--- src/rtl/mmio_pkg.sv ---
// Shared constants for the MEM-stage MMIO bridge: IO register offsets,
// STATUS bit positions and the default IO window base.
package mmio_pkg;

  localparam logic [1:0] REG_GPI    = 2'd0;
  localparam logic [1:0] REG_GPO    = 2'd1;
  localparam logic [1:0] REG_TIMER  = 2'd2;
  localparam logic [1:0] REG_STATUS = 2'd3;

  localparam int ST_EXP = 0;
  localparam int ST_CHG = 1;

  localparam logic [31:0] IO_BASE_DEFAULT = 32'h0000_0800;

endpackage

--- src/rtl/mmio_bridge_if.sv ---
// MEM-stage load/store bus between the pipeline (master) and the MMIO bridge (slave).
interface mmio_bridge_if #(
  parameter int ADDR_WIDTH = 32,
  parameter int DATA_WIDTH = 32
) ();

  // No valid/ready pair. mem_we and mem_re qualify addr/wd for exactly the
  // current cycle. A store commits at the next rising edge. rd_data is
  // combinational and valid in the same cycle as mem_re; it is 0 otherwise.
  logic                  mem_we;
  logic                  mem_re;
  logic [ADDR_WIDTH-1:0] addr;
  logic [DATA_WIDTH-1:0] wd;
  logic [DATA_WIDTH-1:0] rd_data;

  modport master (
    output mem_we,
    output mem_re,
    output addr,
    output wd,
    input  rd_data
  );

  modport slave (
    input  mem_we,
    input  mem_re,
    input  addr,
    input  wd,
    output rd_data
  );

endinterface

--- src/rtl/mmio_bridge_sync_2ff.sv ---
// Two-flop synchronizer for the asynchronous board inputs; both stages reset to 0.
module sync_2ff #(
  parameter int WIDTH = 1
) (
  input  logic             clk,
  input  logic             rst,
  input  logic [WIDTH-1:0] d,
  output logic [WIDTH-1:0] q
);

  logic [WIDTH-1:0] meta_q;
  logic [WIDTH-1:0] sync_q;

  always_ff @(posedge clk) begin
    if (rst) begin
      meta_q <= '0;
      sync_q <= '0;
    end else begin
      meta_q <= d;
      sync_q <= meta_q;
    end
  end

  assign q = sync_q;

endmodule

--- src/rtl/mmio_bridge.sv ---
// MEM-stage address decoder and IO register block (GPI, GPO, countdown timer,
// sticky W1C status). Produces the merged load word for the write-back mux.
module mmio_bridge
  import mmio_pkg::*;
#(
  parameter int                    DATA_WIDTH = 32,
  parameter int                    ADDR_WIDTH = 32,
  parameter int                    GPI_WIDTH  = 16,
  parameter int                    GPO_WIDTH  = 16,
  parameter logic [ADDR_WIDTH-1:0] IO_BASE    = IO_BASE_DEFAULT
) (
  input  logic                  clk,
  input  logic                  rst,
  mmio_bridge_if.slave          bus,
  output logic                  dmem_we,
  input  logic [DATA_WIDTH-1:0] dmem_rd,
  input  logic [GPI_WIDTH-1:0]  gpi,
  output logic [GPO_WIDTH-1:0]  gpo,
  output logic                  irq
);

  logic                  io_hit;
  logic                  io_wr;
  logic [1:0]            sel;
  logic [GPI_WIDTH-1:0]  gpi_sync;
  logic [GPI_WIDTH-1:0]  gpi_prev;
  logic [GPO_WIDTH-1:0]  gpo_q;
  logic [DATA_WIDTH-1:0] timer_q;
  logic [DATA_WIDTH-1:0] timer_next;
  logic                  timer_wr;
  logic [1:0]            status_q;
  logic [1:0]            status_set;
  logic [1:0]            status_clr;
  logic [1:0]            status_next;
  logic [DATA_WIDTH-1:0] rd_io;
  logic                  unused_addr_lsb;

  // Word select only; byte offset within a register is don't-care.
  assign unused_addr_lsb = ^bus.addr[1:0];

  assign io_hit  = (bus.addr[ADDR_WIDTH-1:4] == IO_BASE[ADDR_WIDTH-1:4]);
  assign sel     = bus.addr[3:2];
  assign io_wr   = bus.mem_we & io_hit;
  assign dmem_we = bus.mem_we & ~io_hit;

  sync_2ff #(
    .WIDTH (GPI_WIDTH)
  ) u_gpi_sync (
    .clk (clk),
    .rst (rst),
    .d   (gpi),
    .q   (gpi_sync)
  );

  assign timer_wr = io_wr && (sel == REG_TIMER);

  always_comb begin
    timer_next = timer_q;
    if (timer_wr) begin
      timer_next = bus.wd;
    end else if (timer_q != '0) begin
      timer_next = timer_q - DATA_WIDTH'(1);
    end
  end

  // EXP fires only on a natural 1->0 decrement; a store in the same cycle
  // (including a store of 0) pre-empts it.
  always_comb begin
    status_set         = 2'b00;
    status_set[ST_EXP] = (timer_q == DATA_WIDTH'(1)) && !timer_wr;
    status_set[ST_CHG] = (gpi_sync != gpi_prev);
    status_clr         = 2'b00;
    if (io_wr && (sel == REG_STATUS)) begin
      status_clr = bus.wd[1:0];
    end
    // Set is OR'd in after the clear so a same-cycle event is never lost.
    status_next = (status_q & ~status_clr) | status_set;
  end

  always_ff @(posedge clk) begin
    if (rst) begin
      gpi_prev <= '0;
      gpo_q    <= '0;
      timer_q  <= '0;
      status_q <= 2'b00;
    end else begin
      gpi_prev <= gpi_sync;
      if (io_wr && (sel == REG_GPO)) begin
        gpo_q <= bus.wd[GPO_WIDTH-1:0];
      end
      timer_q  <= timer_next;
      status_q <= status_next;
    end
  end

  always_comb begin
    rd_io = '0;
    case (sel)
      REG_GPI:    rd_io[GPI_WIDTH-1:0] = gpi_sync;
      REG_GPO:    rd_io[GPO_WIDTH-1:0] = gpo_q;
      REG_TIMER:  rd_io                = timer_q;
      REG_STATUS: rd_io[1:0]           = status_q;
      default:    rd_io                = '0;
    endcase
  end

  // Forced to 0 when no load is in flight so X from memory never reaches write-back.
  always_comb begin
    bus.rd_data = '0;
    if (bus.mem_re) begin
      bus.rd_data = io_hit ? rd_io : dmem_rd;
    end
  end

  assign gpo = gpo_q;
  assign irq = status_q[ST_EXP] | status_q[ST_CHG];

endmodule
--- src/flat_wrapper.sv ---
// flat-port wrapper written by rule: the top's interface ports become plain ports
module mmio_bridge_flat import mmio_pkg::*;
#(
  parameter int                    DATA_WIDTH = 32,
  parameter int                    ADDR_WIDTH = 32,
  parameter int                    GPI_WIDTH  = 16,
  parameter int                    GPO_WIDTH  = 16,
  parameter logic [ADDR_WIDTH-1:0] IO_BASE    = IO_BASE_DEFAULT
)
  (clk, rst, dmem_we, dmem_rd, gpi, gpo, irq, bus_mem_we, bus_mem_re, bus_addr, bus_wd, bus_rd_data);
  mmio_bridge_if #(.ADDR_WIDTH(ADDR_WIDTH), .DATA_WIDTH(DATA_WIDTH)) bus_i ();
  input  logic clk;
  input  logic rst;
  output logic dmem_we;
  input  logic [DATA_WIDTH-1:0] dmem_rd;
  input  logic [GPI_WIDTH-1:0] gpi;
  output logic [GPO_WIDTH-1:0] gpo;
  output logic irq;
  input wire logic [$bits(bus_i.mem_we)-1:0] bus_mem_we;
  input wire logic [$bits(bus_i.mem_re)-1:0] bus_mem_re;
  input wire logic [$bits(bus_i.addr)-1:0] bus_addr;
  input wire logic [$bits(bus_i.wd)-1:0] bus_wd;
  output wire logic [$bits(bus_i.rd_data)-1:0] bus_rd_data;
  assign bus_i.mem_we = bus_mem_we;
  assign bus_i.mem_re = bus_mem_re;
  assign bus_i.addr = bus_addr;
  assign bus_i.wd = bus_wd;
  assign bus_rd_data = bus_i.rd_data;
  mmio_bridge #(.DATA_WIDTH(DATA_WIDTH), .ADDR_WIDTH(ADDR_WIDTH), .GPI_WIDTH(GPI_WIDTH), .GPO_WIDTH(GPO_WIDTH), .IO_BASE(IO_BASE)) u_core (.clk(clk), .rst(rst), .bus(bus_i), .dmem_we(dmem_we), .dmem_rd(dmem_rd), .gpi(gpi), .gpo(gpo), .irq(irq));
endmodule
--- config.mk ---
export PLATFORM = asap7
export DESIGN_NAME = mmio_bridge_flat
export DESIGN_NICKNAME = d
export VERILOG_FILES = /design/src/rtl/mmio_pkg.sv /design/src/rtl/mmio_bridge_if.sv /design/src/rtl/mmio_bridge_sync_2ff.sv /design/src/rtl/mmio_bridge.sv /design/src/flat_wrapper.sv
export SDC_FILE = /design/constraint.sdc
export NUM_CORES = 1
export LEC_CHECK = 0
export BUFFER_PORTS_ARGS = -buffer_cell BUFx4_ASAP7_75t_R
export CAP_MARGIN = 20
export CORE_MARGIN = 2
export CORE_UTILIZATION = 50
export CORNER = TC
export DETAILED_ROUTE_END_ITERATION = 7
export PLACE_DENSITY = 0.74
export SLEW_MARGIN = 25
export SYNTH_ARGS = -nofsm -noshare
export SYNTH_HDL_FRONTEND = slang
export SYNTH_SLANG_ARGS = --single-unit
--- constraint.sdc ---
# times in ps, capacitances in fF
create_clock -name clk -period 390 [get_ports clk]
set_input_delay 19.5 -clock clk [delete_from_list [all_inputs] [get_ports clk]]
set_output_delay 19.5 -clock clk [all_outputs]
set_load 2 [all_outputs]
==> results of run 1 <==
per-layer routing:
layer  up-vias  part of all wire  GRT usage
M1        2599                 -          -
M7           -                 0          0
M6           0                 0          0
M5           0             0.046    0.03303
M3         518              0.44     0.1752
M2        3576              0.38     0.2210
M4          86              0.13    0.03463
worst max-delay path: stages:
cell,delay [ps]
BUFx4,22
OR4x1,38
OR5x1,70
OR3x1,75
AO221x1,47
OA211x2,37
BUFx4,29
synthesized netlist by cell type (4+ instances only):
master     n  area (um2)
DFFHQNx1  98       28.58
INVx1     57       2.493
NOR2x1    50       4.374
OA211x2   50       5.832
AND2x2    48       4.199
AND3x1    44       3.849
AO21x1    42       3.674
NAND2x1   39       3.412
BUFx2     38       2.770
OA21x2    23       2.347
XNOR2x2   21       3.368
AND4x1    18       1.837
AO221x1   16       2.333
AND5x1    12       1.400
AOI21x1   12       1.400
OR4x1     11       1.123
OR3x1     10      0.8748
OR2x2      5      0.4374
OR5x1      5      0.5832
AO32x1     4      0.4666
BUFx6f     4      0.5832
state kept, by name (all words and copies together) (netlist names):
name / flops
u_core.status_q: 2
u_core.u_gpi_sync.meta_q: 16
u_core.gpi_prev: 16
u_core.timer_q: 32
u_core.gpo: 16
u_core.u_gpi_sync.q: 16
cells by family after synthesis:
logic type / share of synthesized area
simple gates: 0.2939
compound gates: 0.2140
buf+inv: 0.07708
flops: 0.3676
xor+xnor: 0.04745
through the flow:
| stage | util | instance area, um2 | setup slack [ps] | instances |
|---|---|---|---|---|
| after floorplan | - | 77.74 | 69.14 | 620 |
| after global placement | 0.6302 | 94.68 | 35.21 | 842 |
| after detailed placement | 0.6302 | 94.68 | 31.88 | 842 |
| after CTS | 0.6784 | 101.9 | 31.26 | 926 |
| after global routing | 0.6789 | 102.0 | 20.96 | 927 |
| final | 0.6789 | 102.0 | 28.29 | 927 |
repair_timing:
action / CTS / global route
hold endpoints to repair: 62 / 1
hold buffers: 69 / 1
setup buffers: 0 / 0
path summary, 6_finish.rpt:
path,from,to,cells past startpoint
worst max-delay path,bus_addr[12],bus_rd_data[10],7
worst min-delay path,bus_wd[10],u_core.gpo[10]$_SDFFE_PP0P_,3
worst max register to register,u_core.timer_q[9]$_SDFFE_PP0P_,u_core.timer_q[22]$_SDFFE_PP0P_,7
worst min register to register,u_core.u_gpi_sync.meta_q[14]$_SDFF_PP0_,u_core.u_gpi_sync.q[14]$_SDFF_PP0_,1
area by class of cell:
| cell class | instances | share of cell area |
|---|---|---|
| well taps | 90 | 0.02573 |
| clock buffers | 12 | 0.01872 |
| flip-flops and latches | 98 | 0.2802 |
| repair buffers | 245 | 0.2240 |
| multi-input cells | 421 | 0.4232 |
| clock inverters | 3 | 0.003002 |
| inverters | 58 | 0.02516 |
power by group through the flow:
stage               Combinational [mW]  Sequential (mW)  Clock (mW)
global route                     0.602            0.431       0.215
finish                           0.582            0.428       0.208
detailed placement               0.561            0.440           0
floorplan                        0.482            0.424           0
global placement                 0.555            0.438           0
CTS                              0.576            0.426       0.208
==> flow_summary.ini, run 1 <==
[timing]
final_setup_fails = 0
rsz0062_at_grt = false
hold_viol = 0
tightestPinTransition_ps = 182.8
accumulated_negative_setup_slack_ps = 0
hold_slack_ps = 6.393
fmax_mhz = 2765
slew_viol_final = 0
finalCriticalPeriod_ps = 361.7
max-slew-margin-rel = 0.4289
fin_crit_sh = 0.9275
fin_worst_skew_ps = 4.681

[detailed_routing]
final_antenna_net_count = 0
m4RoutedLength_um = 290
detail_route.iter0.violations = 239
route.layer.m2.wl_um = 836
vias_per_cell = 7.313
drt-wirelength-per-cell_um = 2.346
via_total_after_detailed_routing = 6779
drc = 0
firstDrtPassIters = 4
m3WireLength_um = 947
wirelength_um = 2175

[layout]
most-common-layout-cells = BUFx4 (172), DFFHQNx1 (98), BUFx2 (70)
antenna_cells = 0
nFillCells = 788
share_of_post_route_cells_with_drive_strength_above_1 = 0.4922
ff_latch_area_um2 = 28.58
final_net_count = 949
multi_input_area_um2 = 43.17
growth_of_design_area_from_synthesis_to_finish_pct = 31.21
mostFrequentLayoutCell = BUFx4

[synth]
synth_async_reset_ratio = 0
synth_fp_nets = 736
syn-instance-count = 620
synthesis.area_per_instance_um2 = 0.1254
synth-seq-area-share = 0.3676
ys.warnings.count = 1
ys.flop_type = DFFHQNx1
synth_area_um2 = 77.74
ys_types = 29
synth_seq_cells = 98

[pwr]
power.switching_fraction = 0.3519
power_share_of_the_combinational_group = 0.478
internal_power_uw = 788.5
power.total_mw = 1.217
switching_power_of_the_nets_uw = 428.2
power_density_mw_per_mm2 = 11930
leakagePower_nw = 97.49
clkPwrFrac = 0.171
power.sequential.fraction = 0.351
ir_drop_mv = 5.004

[cts]
clock_latency_ps = 67
cts_repair_resize_count = 0
clock_tree_from_tritoncts = done
clock_tree.htree_level_count = 3
root_buffer_cell = BUFx4
number_of_buffers_created_by_cts = 9
cts_num_sinks = 98
path_clk_slew_ps = 29
ctsLongestPathBuffers = 2

[floorplan]
initial_core_util = 0.5174
die-width_um = 16.47
floorplan.die_area_um2 = 271.2
row_count = 45
design.portCount = 166
fp.dieH_um = 16.47
core-area_um2 = 150.2

[global_routing]
grt.total_usage = 0.09489
pin_count_of_the_biggest_net_entering_global_routing = 39
grt_pass1_wl_um = 3273
grt_overflow = 0
first_global_vias = 6200

[critical_path]
arrival_ps = 342
critical_path_required_ps = 371
critical_path_class = input pin to output pin
worstSetupEndpointType = output pin
timing.critical_path.fanout_max = 16
r2r_setup_slack_ps = 55
crit_path_start_kind = input pin

[placement]
post-dp-hpwl_um = 1656
port_buffers = 163
gp_congestion = 0.5865

[status]
status = complete, no violations

[flow_run]
timing.max_cap.violations = 0

[min_path]
hold_path.class = input pin to flip-flop
Power figures use the tool's default switching activity.
==> inputs of run 2 (changes only) <==
==> constraint.sdc (replaced) <==
# times in ps, capacitances in fF
create_clock -name clk -period 390 [get_ports clk]
set_input_delay 97.5 -clock clk [delete_from_list [all_inputs] [get_ports clk]]
set_output_delay 97.5 -clock clk [all_outputs]
set_load 2 [all_outputs]
==> run 2 against run 1 <==
  * The run now ends with setup timing unresolved
  * Die area unchanged
  * Hold slack improved by 39 ps
  * Final cell count shrank 3.9%
  * Non-clock buffer count is 37 lower
  * Cell area rose by 1.1%
  * Routed wire length down 0.78%
  * Critical path type unchanged
==> flow_summary.ini, run 2 (synthesis gave the netlist of run 1 again) <==
[floorplan]
floorplan.die_area_um2 = 271.2
design.portCount = 166
core-area_um2 = 150.2
fp.dieH_um = 16.47
die-width_um = 16.47
initial_core_util = 0.5174
row_count = 45

[global_routing]
grt_use_m4 = 0.03654
grt_overflow = 0
globalRoutem2Util = 0.2126
pin_count_of_the_biggest_net_entering_global_routing = 43
groute.layer.m3.usage = 0.1710
grt_pass1_wl_um = 3190
first_global_vias = 6108
grt_most_used_layer = M2
grt.total_usage = 0.09350

[cts]
ctsLongestPathBuffers = 2
clock_latency_ps = 68
cts_num_sinks = 98
clock_tree_from_tritoncts = done
root_buffer_cell = BUFx4
clock_tree.htree_level_count = 3
number_of_buffers_created_by_cts = 9
cts_hold_buffers = 0
path_clk_slew_ps = 32

[layout]
antenna_cells = 0
utilization = 0.6867
stdcell_count = 891
mostFrequentLayoutCell = BUFx4
largest_register_ffs = 32
final_net_count = 912
nFillCells = 811
most-common-layout-cells = BUFx4 (132), DFFHQNx1 (98), INVx1 (56)
regMostFlops = u_core.timer_q
share_of_post_route_cells_with_drive_strength_above_1 = 0.4719
growth_of_design_area_from_synthesis_to_finish_pct = 32.71

[timing]
fin_worst_skew_ps = 5.004
tightestPinTransition_ps = 179.8
max-slew-margin-rel = 0.4382
slew_viol_final = 0
fin_crit_sh = 1.150
hold_viol = 0
final_setup_fails = 33
finalCriticalPeriod_ps = 448.5
rsz0062_at_grt = true
postLayoutSetupSlackWorst_ps = -58.54
fmax_mhz = 2229

[critical_path]
critical_path_class = input pin to output pin
worst_path_most_repeated_cell = OR3x1
cp_slowest_cell = OA211x2
timing.critical_path.fanout_max = 8
critical_path.n_buffers_inverters = 3
cpLargestDelayFamily = simple AND/OR/NAND/NOR gates
reg2reg_to = u_core.timer_q[11]$_SDFFE_PP0P_
regToRegStartpoint = u_core.timer_q[10]$_SDFFE_PP0P_
worst_path_largest_cell_delay_ps = 39
critical_path_required_ps = 293
worst_r2r_path_depth = 6
path_cells = BUFx4, OR4x1, OR3x1, OR3x1, BUFx3, AO221x1, OA211x2, BUFx6f
worstSetupEndpointType = output pin
crit_path_start_kind = input pin
r2r_setup_slack_ps = 41
arrival_ps = 351

[placement]
dpl.cell_count = 866
port_buffers = 163
placement.setup.worst_slack_ps = -73.99
post-dp-hpwl_um = 1713
gp_congestion = 0.6015

[detailed_routing]
drt-wirelength-per-cell_um = 2.422
vias_per_cell = 7.327
detail_route.iter0.violations = 196
final_antenna_net_count = 0
route.layer.m2.wl_um = 814
wirelength_um = 2158
via_total_after_detailed_routing = 6528
m4RoutedLength_um = 302
drc = 0
m3WireLength_um = 910
firstDrtPassIters = 4

[min_path]
holdPathStages = 1
hold_path.class = flip-flop to flip-flop
min-delay-start = u_core.u_gpi_sync.meta_q[4]$_SDFF_PP0_
hold-path-endpoint = u_core.u_gpi_sync.q[4]$_SDFF_PP0_

[pwr]
ir_drop_mv = 4.299
power_density_mw_per_mm2 = 11770
leakagePower_nw = 105.6
power.total_mw = 1.215

[status]
failed_checks = setup timing
status = complete, but fails checks

[flow_run]
timing.max_cap.violations = 0
run 2: cell type report:
class                      instances  area, um2  share of cell area
multi-input combinational        421      43.49              0.4216
sequential                        98      28.58              0.2770
timing repair buffer             208      23.20              0.2248
tap                               90      2.624             0.02544
inverter                          58      2.566             0.02487
clock buffer                      12      1.866             0.01809
clock inverter                     4     0.8456            0.008197
run 2: timing repair:
item,in CTS,in global routing
resized for setup,85,2
pin swaps,17,13
endpoints found under the setup margin,33,33
cloned,3,0
setup buffers,5,2
run 2: worst max-delay path by stage:
stage	start	to	slack [ps]	depth (start not counted)
2_1_floorplan	bus_addr[12]	bus_rd_data[12]	-43	7
3_3_place_gp	bus_addr[21]	bus_rd_data[12]	-74	8
3_5_place_dp	bus_addr[21]	bus_rd_data[12]	-74	8
5_1_grt	bus_addr[7]	bus_rd_data[5]	-64	8
6_report	bus_addr[23]	bus_rd_data[5]	-59	8
4_1_cts	bus_addr[7]	bus_rd_data[5]	-61	8
run 2: power by group:
group | total (mW) | internal, mW | switching [mW]
sequential | 0.424 | 0.372 | 0.0519
clock | 0.212 | 0.102 | 0.109
combinational | 0.579 | 0.312 | 0.267
total | 1.21 | 0.786 | 0.428
run 2: per-stage QoR:
stage	TNS [ps]	instance area [um2]	hold WS [ps]
after global routing	-1902	103.2	45.84
after detailed placement	-3500	97.54	49.08
final	-1673	103.2	45.01
after floorplan	-782.4	77.97	48.86
after CTS	-1763	103.0	45.35
after global placement	-3487	97.54	48.81
run 2: routing by layer:
metal / vias up / part of all wire
M1: 2524 / -
M2: 3395 / 0.38
M3: 514 / 0.42
M4: 95 / 0.14
M5: 0 / 0.060
M6: 0 / 0
M7: - / 0
==> inputs of run 3 (changes only) <==
--- a/config.mk
+++ b/config.mk
@@ -5,13 +5,14 @@
 export SDC_FILE = /design/constraint.sdc
 export NUM_CORES = 1
 export LEC_CHECK = 0
+export ABC_AREA = 1
 export BUFFER_PORTS_ARGS = -buffer_cell BUFx4_ASAP7_75t_R
 export CAP_MARGIN = 20
 export CORE_MARGIN = 2
 export CORE_UTILIZATION = 50
 export CORNER = TC
 export DETAILED_ROUTE_END_ITERATION = 7
-export PLACE_DENSITY = 0.74
+export PLACE_DENSITY = 0.73
 export SLEW_MARGIN = 25
 export SYNTH_ARGS = -nofsm -noshare
 export SYNTH_HDL_FRONTEND = slang
==> run 3 against run 2 <==
  * The flow still finishes with violations (setup timing)
  * Core utilization grew 0.11 points
  * Area after synthesis grew 14%
  * Clock power shrank 14%
  * Final cell count grew 15%
  * Setup slack gained 49 ps
  * Sequential power grew 0.9%
  * Largest power group unchanged
  * Via count grew 6.3%
  * Synthesized cell count grew 16%
  * Global-route usage shrank 0.20 points
  * Cell area grew 14%
  * Sequential cell count is the same
  * Register-to-register slack gained 31 ps
==> flow_summary.ini, run 3 <==
[placement]
port_buffers = 163
gp_congestion = 0.5703
post-dp-hpwl_um = 1805

[detailed_routing]
drt-wirelength-per-cell_um = 2.225
firstDrtPassIters = 2
drc = 0
final_antenna_net_count = 0
detail_route.iter0.violations = 91
via_total_after_detailed_routing = 6940
wirelength_um = 2278
vias_per_cell = 6.777

[cts]
ctsLongestPathBuffers = 2
cts_num_sinks = 98
number_of_buffers_created_by_cts = 9
clock_latency_ps = 71
clock_tree.htree_level_count = 3
root_buffer_cell = BUFx4
cts_hold_buffers = 0
path_clk_slew_ps = 32
clock_tree_from_tritoncts = done

[layout]
mostFrequentLayoutCell = BUFx4
nFillCells = 891
regMostFlops = u_core.timer_q
final_net_count = 1039
share_of_post_route_cells_with_drive_strength_above_1 = 0.4623
largest_register_ffs = 32
antenna_cells = 0
growth_of_design_area_from_synthesis_to_finish_pct = 33.16
most-common-layout-cells = BUFx4 (117), DFFHQNx1 (98), OA21x2 (90)

[min_path]
holdPathStages = 1
hold_path.class = flip-flop to flip-flop

[critical_path]
cp_slowest_cell = OA21x2
critical_path_class = input pin to output pin
worst_r2r_path_depth = 8
path_cells = BUFx12f, INVx5, NOR2x2, NAND2x1, NOR2x1, NAND2x2, NOR2x2, BUFx3, BUFx12f, OA21x2, BUFx4
arrival_ps = 302
crit_path_start_kind = input pin
critical_path_required_ps = 293
timing.critical_path.fanout_max = 18
worstSetupEndpointType = output pin
worst_path_largest_cell_delay_ps = 28

[timing]
fmax_mhz = 2502
final_setup_fails = 32
hold_viol = 0
tightestPinTransition_ps = 157.7
fin_worst_skew_ps = 6.313
postLayoutSetupSlackWorst_ps = -9.695
rsz0062_at_grt = true
slew_viol_final = 0
max-slew-margin-rel = 0.5072
fin_crit_sh = 1.025
finalCriticalPeriod_ps = 399.7
hold_slack_ps = 46.26
accumulated_negative_setup_slack_ps = -133.6

[floorplan]
core-area_um2 = 171.5
die-width_um = 17.31
design.portCount = 166
floorplan.die_area_um2 = 299.6
fp.dieH_um = 17.31
initial_core_util = 0.5165
row_count = 48

[synth]
synthTopCellsByArea = DFFHQNx1 (32%), OA21x2 (10%), NOR2x1 (10%), NAND2x1 (5.0%), INVx1 (4.2%)
dominant_cell_by_count_in_the_synthesized_netlist = NOR2x1
synthesis.area_per_instance_um2 = 0.1230
ys.warnings.count = 1
synth_fp_nets = 836
synth_area_um2 = 88.56
ys.flop_type = DFFHQNx1
post-synth-top-area-cell = DFFHQNx1
synth.top_cells.by_count = NOR2x1 (104), DFFHQNx1 (98), OA21x2 (90)
syn-instance-count = 720
synth-seq-area-share = 0.3227
synth_async_reset_ratio = 0
synth_seq_cells = 98
post-synth-top-area-fraction = 0.3227
ys_types = 36

[flow_run]
timing.max_cap.violations = 0

[pwr]
power_density_mw_per_mm2 = 11860
leakagePower_nw = 116.1
ir_drop_mv = 5.280

[status]
failed_checks = setup timing
status = complete, but fails checks

[global_routing]
first_global_vias = 6676
grt_pass1_wl_um = 3514
grt_overflow = 0
grt.total_usage = 0.09149
pin_count_of_the_biggest_net_entering_global_routing = 47
run 3: cell types whose count changed in the layout (fill, tap and decap cells not counted), sizes merged, moves of 17 or more:
| cell | change |
|---|---|
| NOR2 | +61 |
| NOR3 | +17 |
| INV | +39 |
| OA21 | +67 |
| AO21 | -18 |
| OA211 | -50 |
| AOI21 | +19 |
| AND2 | -24 |
| NAND2 | +21 |
run 3: metrics by stage:
| stage | worst slack, ps | util | cell area [um2] | power (mW) | cells |
|---|---|---|---|---|---|
| 2_1_floorplan | 0.03281 | - | 88.63 | 1.086 | 720 |
| 4_1_cts | -6.099 | 0.6855 | 117.5 | 1.398 | 1023 |
| 6_report | -9.695 | 0.6878 | 117.9 | 1.399 | 1024 |
| 5_1_grt | -16.28 | 0.6878 | 117.9 | 1.448 | 1024 |
| 3_5_place_dp | -25.38 | 0.6423 | 110.1 | 1.215 | 996 |
| 3_3_place_gp | -23.15 | 0.6423 | 110.1 | 1.206 | 996 |
run 3: cell families after synthesis:
logic type,count (synthesis),synth area share
xor gates and xnor gates,25,0.04527
and+or+nand+nor,277,0.3115
DFF,98,0.3227
AOI/OAI and AO/OA,192,0.2400
buffers and inverters,128,0.08051
run 3: what timing repair did:
action | in CTS | in global routing
pin swaps | 10 | 14
gates cloned | 5 | 1
setup buffers | 6 | 0
resized for setup | 127 | 9
endpoints found under the hold margin | 0 | 0
setup endpoints to repair | 32 | 33
run 3: power by group:
part	internal (mW)	switching (mW)
registers	0.382	0.0464
clock network	0.0579	0.125
logic	0.338	0.450
run 3: critical path: cells and delay by family:
| kind | cells | cell delay, ps |
|---|---|---|
| buffers and inverters | 5 | 96 |
| AND/OR/NAND/NOR | 5 | 71 |
| AO/OA/AOI/OAI | 1 | 28 |
run 3: per-layer routing:
layer,track usage,vias up,wire [um]
M7,0,-,0
M3,0.1773,408,1045
M5,0.03254,4,114
M6,0,0,0
M2,0.1956,3662,829
M4,0.04102,106,288
M1,-,2760,-
run 3: path summary, 6_finish.rpt:
path,slack (ps),from,endpoint
setup / recovery,-10,bus_addr[11],bus_rd_data[12]
hold / removal,46,u_core.u_gpi_sync.meta_q[12]$_SDFF_PP0_,u_core.u_gpi_sync.q[12]$_SDFF_PP0_
setup reg to reg,72,u_core.timer_q[1]$_SDFFE_PP0P_,u_core.timer_q[21]$_SDFFE_PP0P_
hold reg to reg,46,u_core.u_gpi_sync.meta_q[12]$_SDFF_PP0_,u_core.u_gpi_sync.q[12]$_SDFF_PP0_
run 3: area by class of cell:
type	count	area, um2	area share
Inverter	97	4.564	0.03870
Clock buffer	9	0.9185	0.007789
Clock inverter	7	1.852	0.01570
Sequential cell	98	28.58	0.2423
Timing Repair Buffer	222	25.05	0.2124
Tap cell	96	2.799	0.02374
Multi-Input combinational cell	495	54.16	0.4593
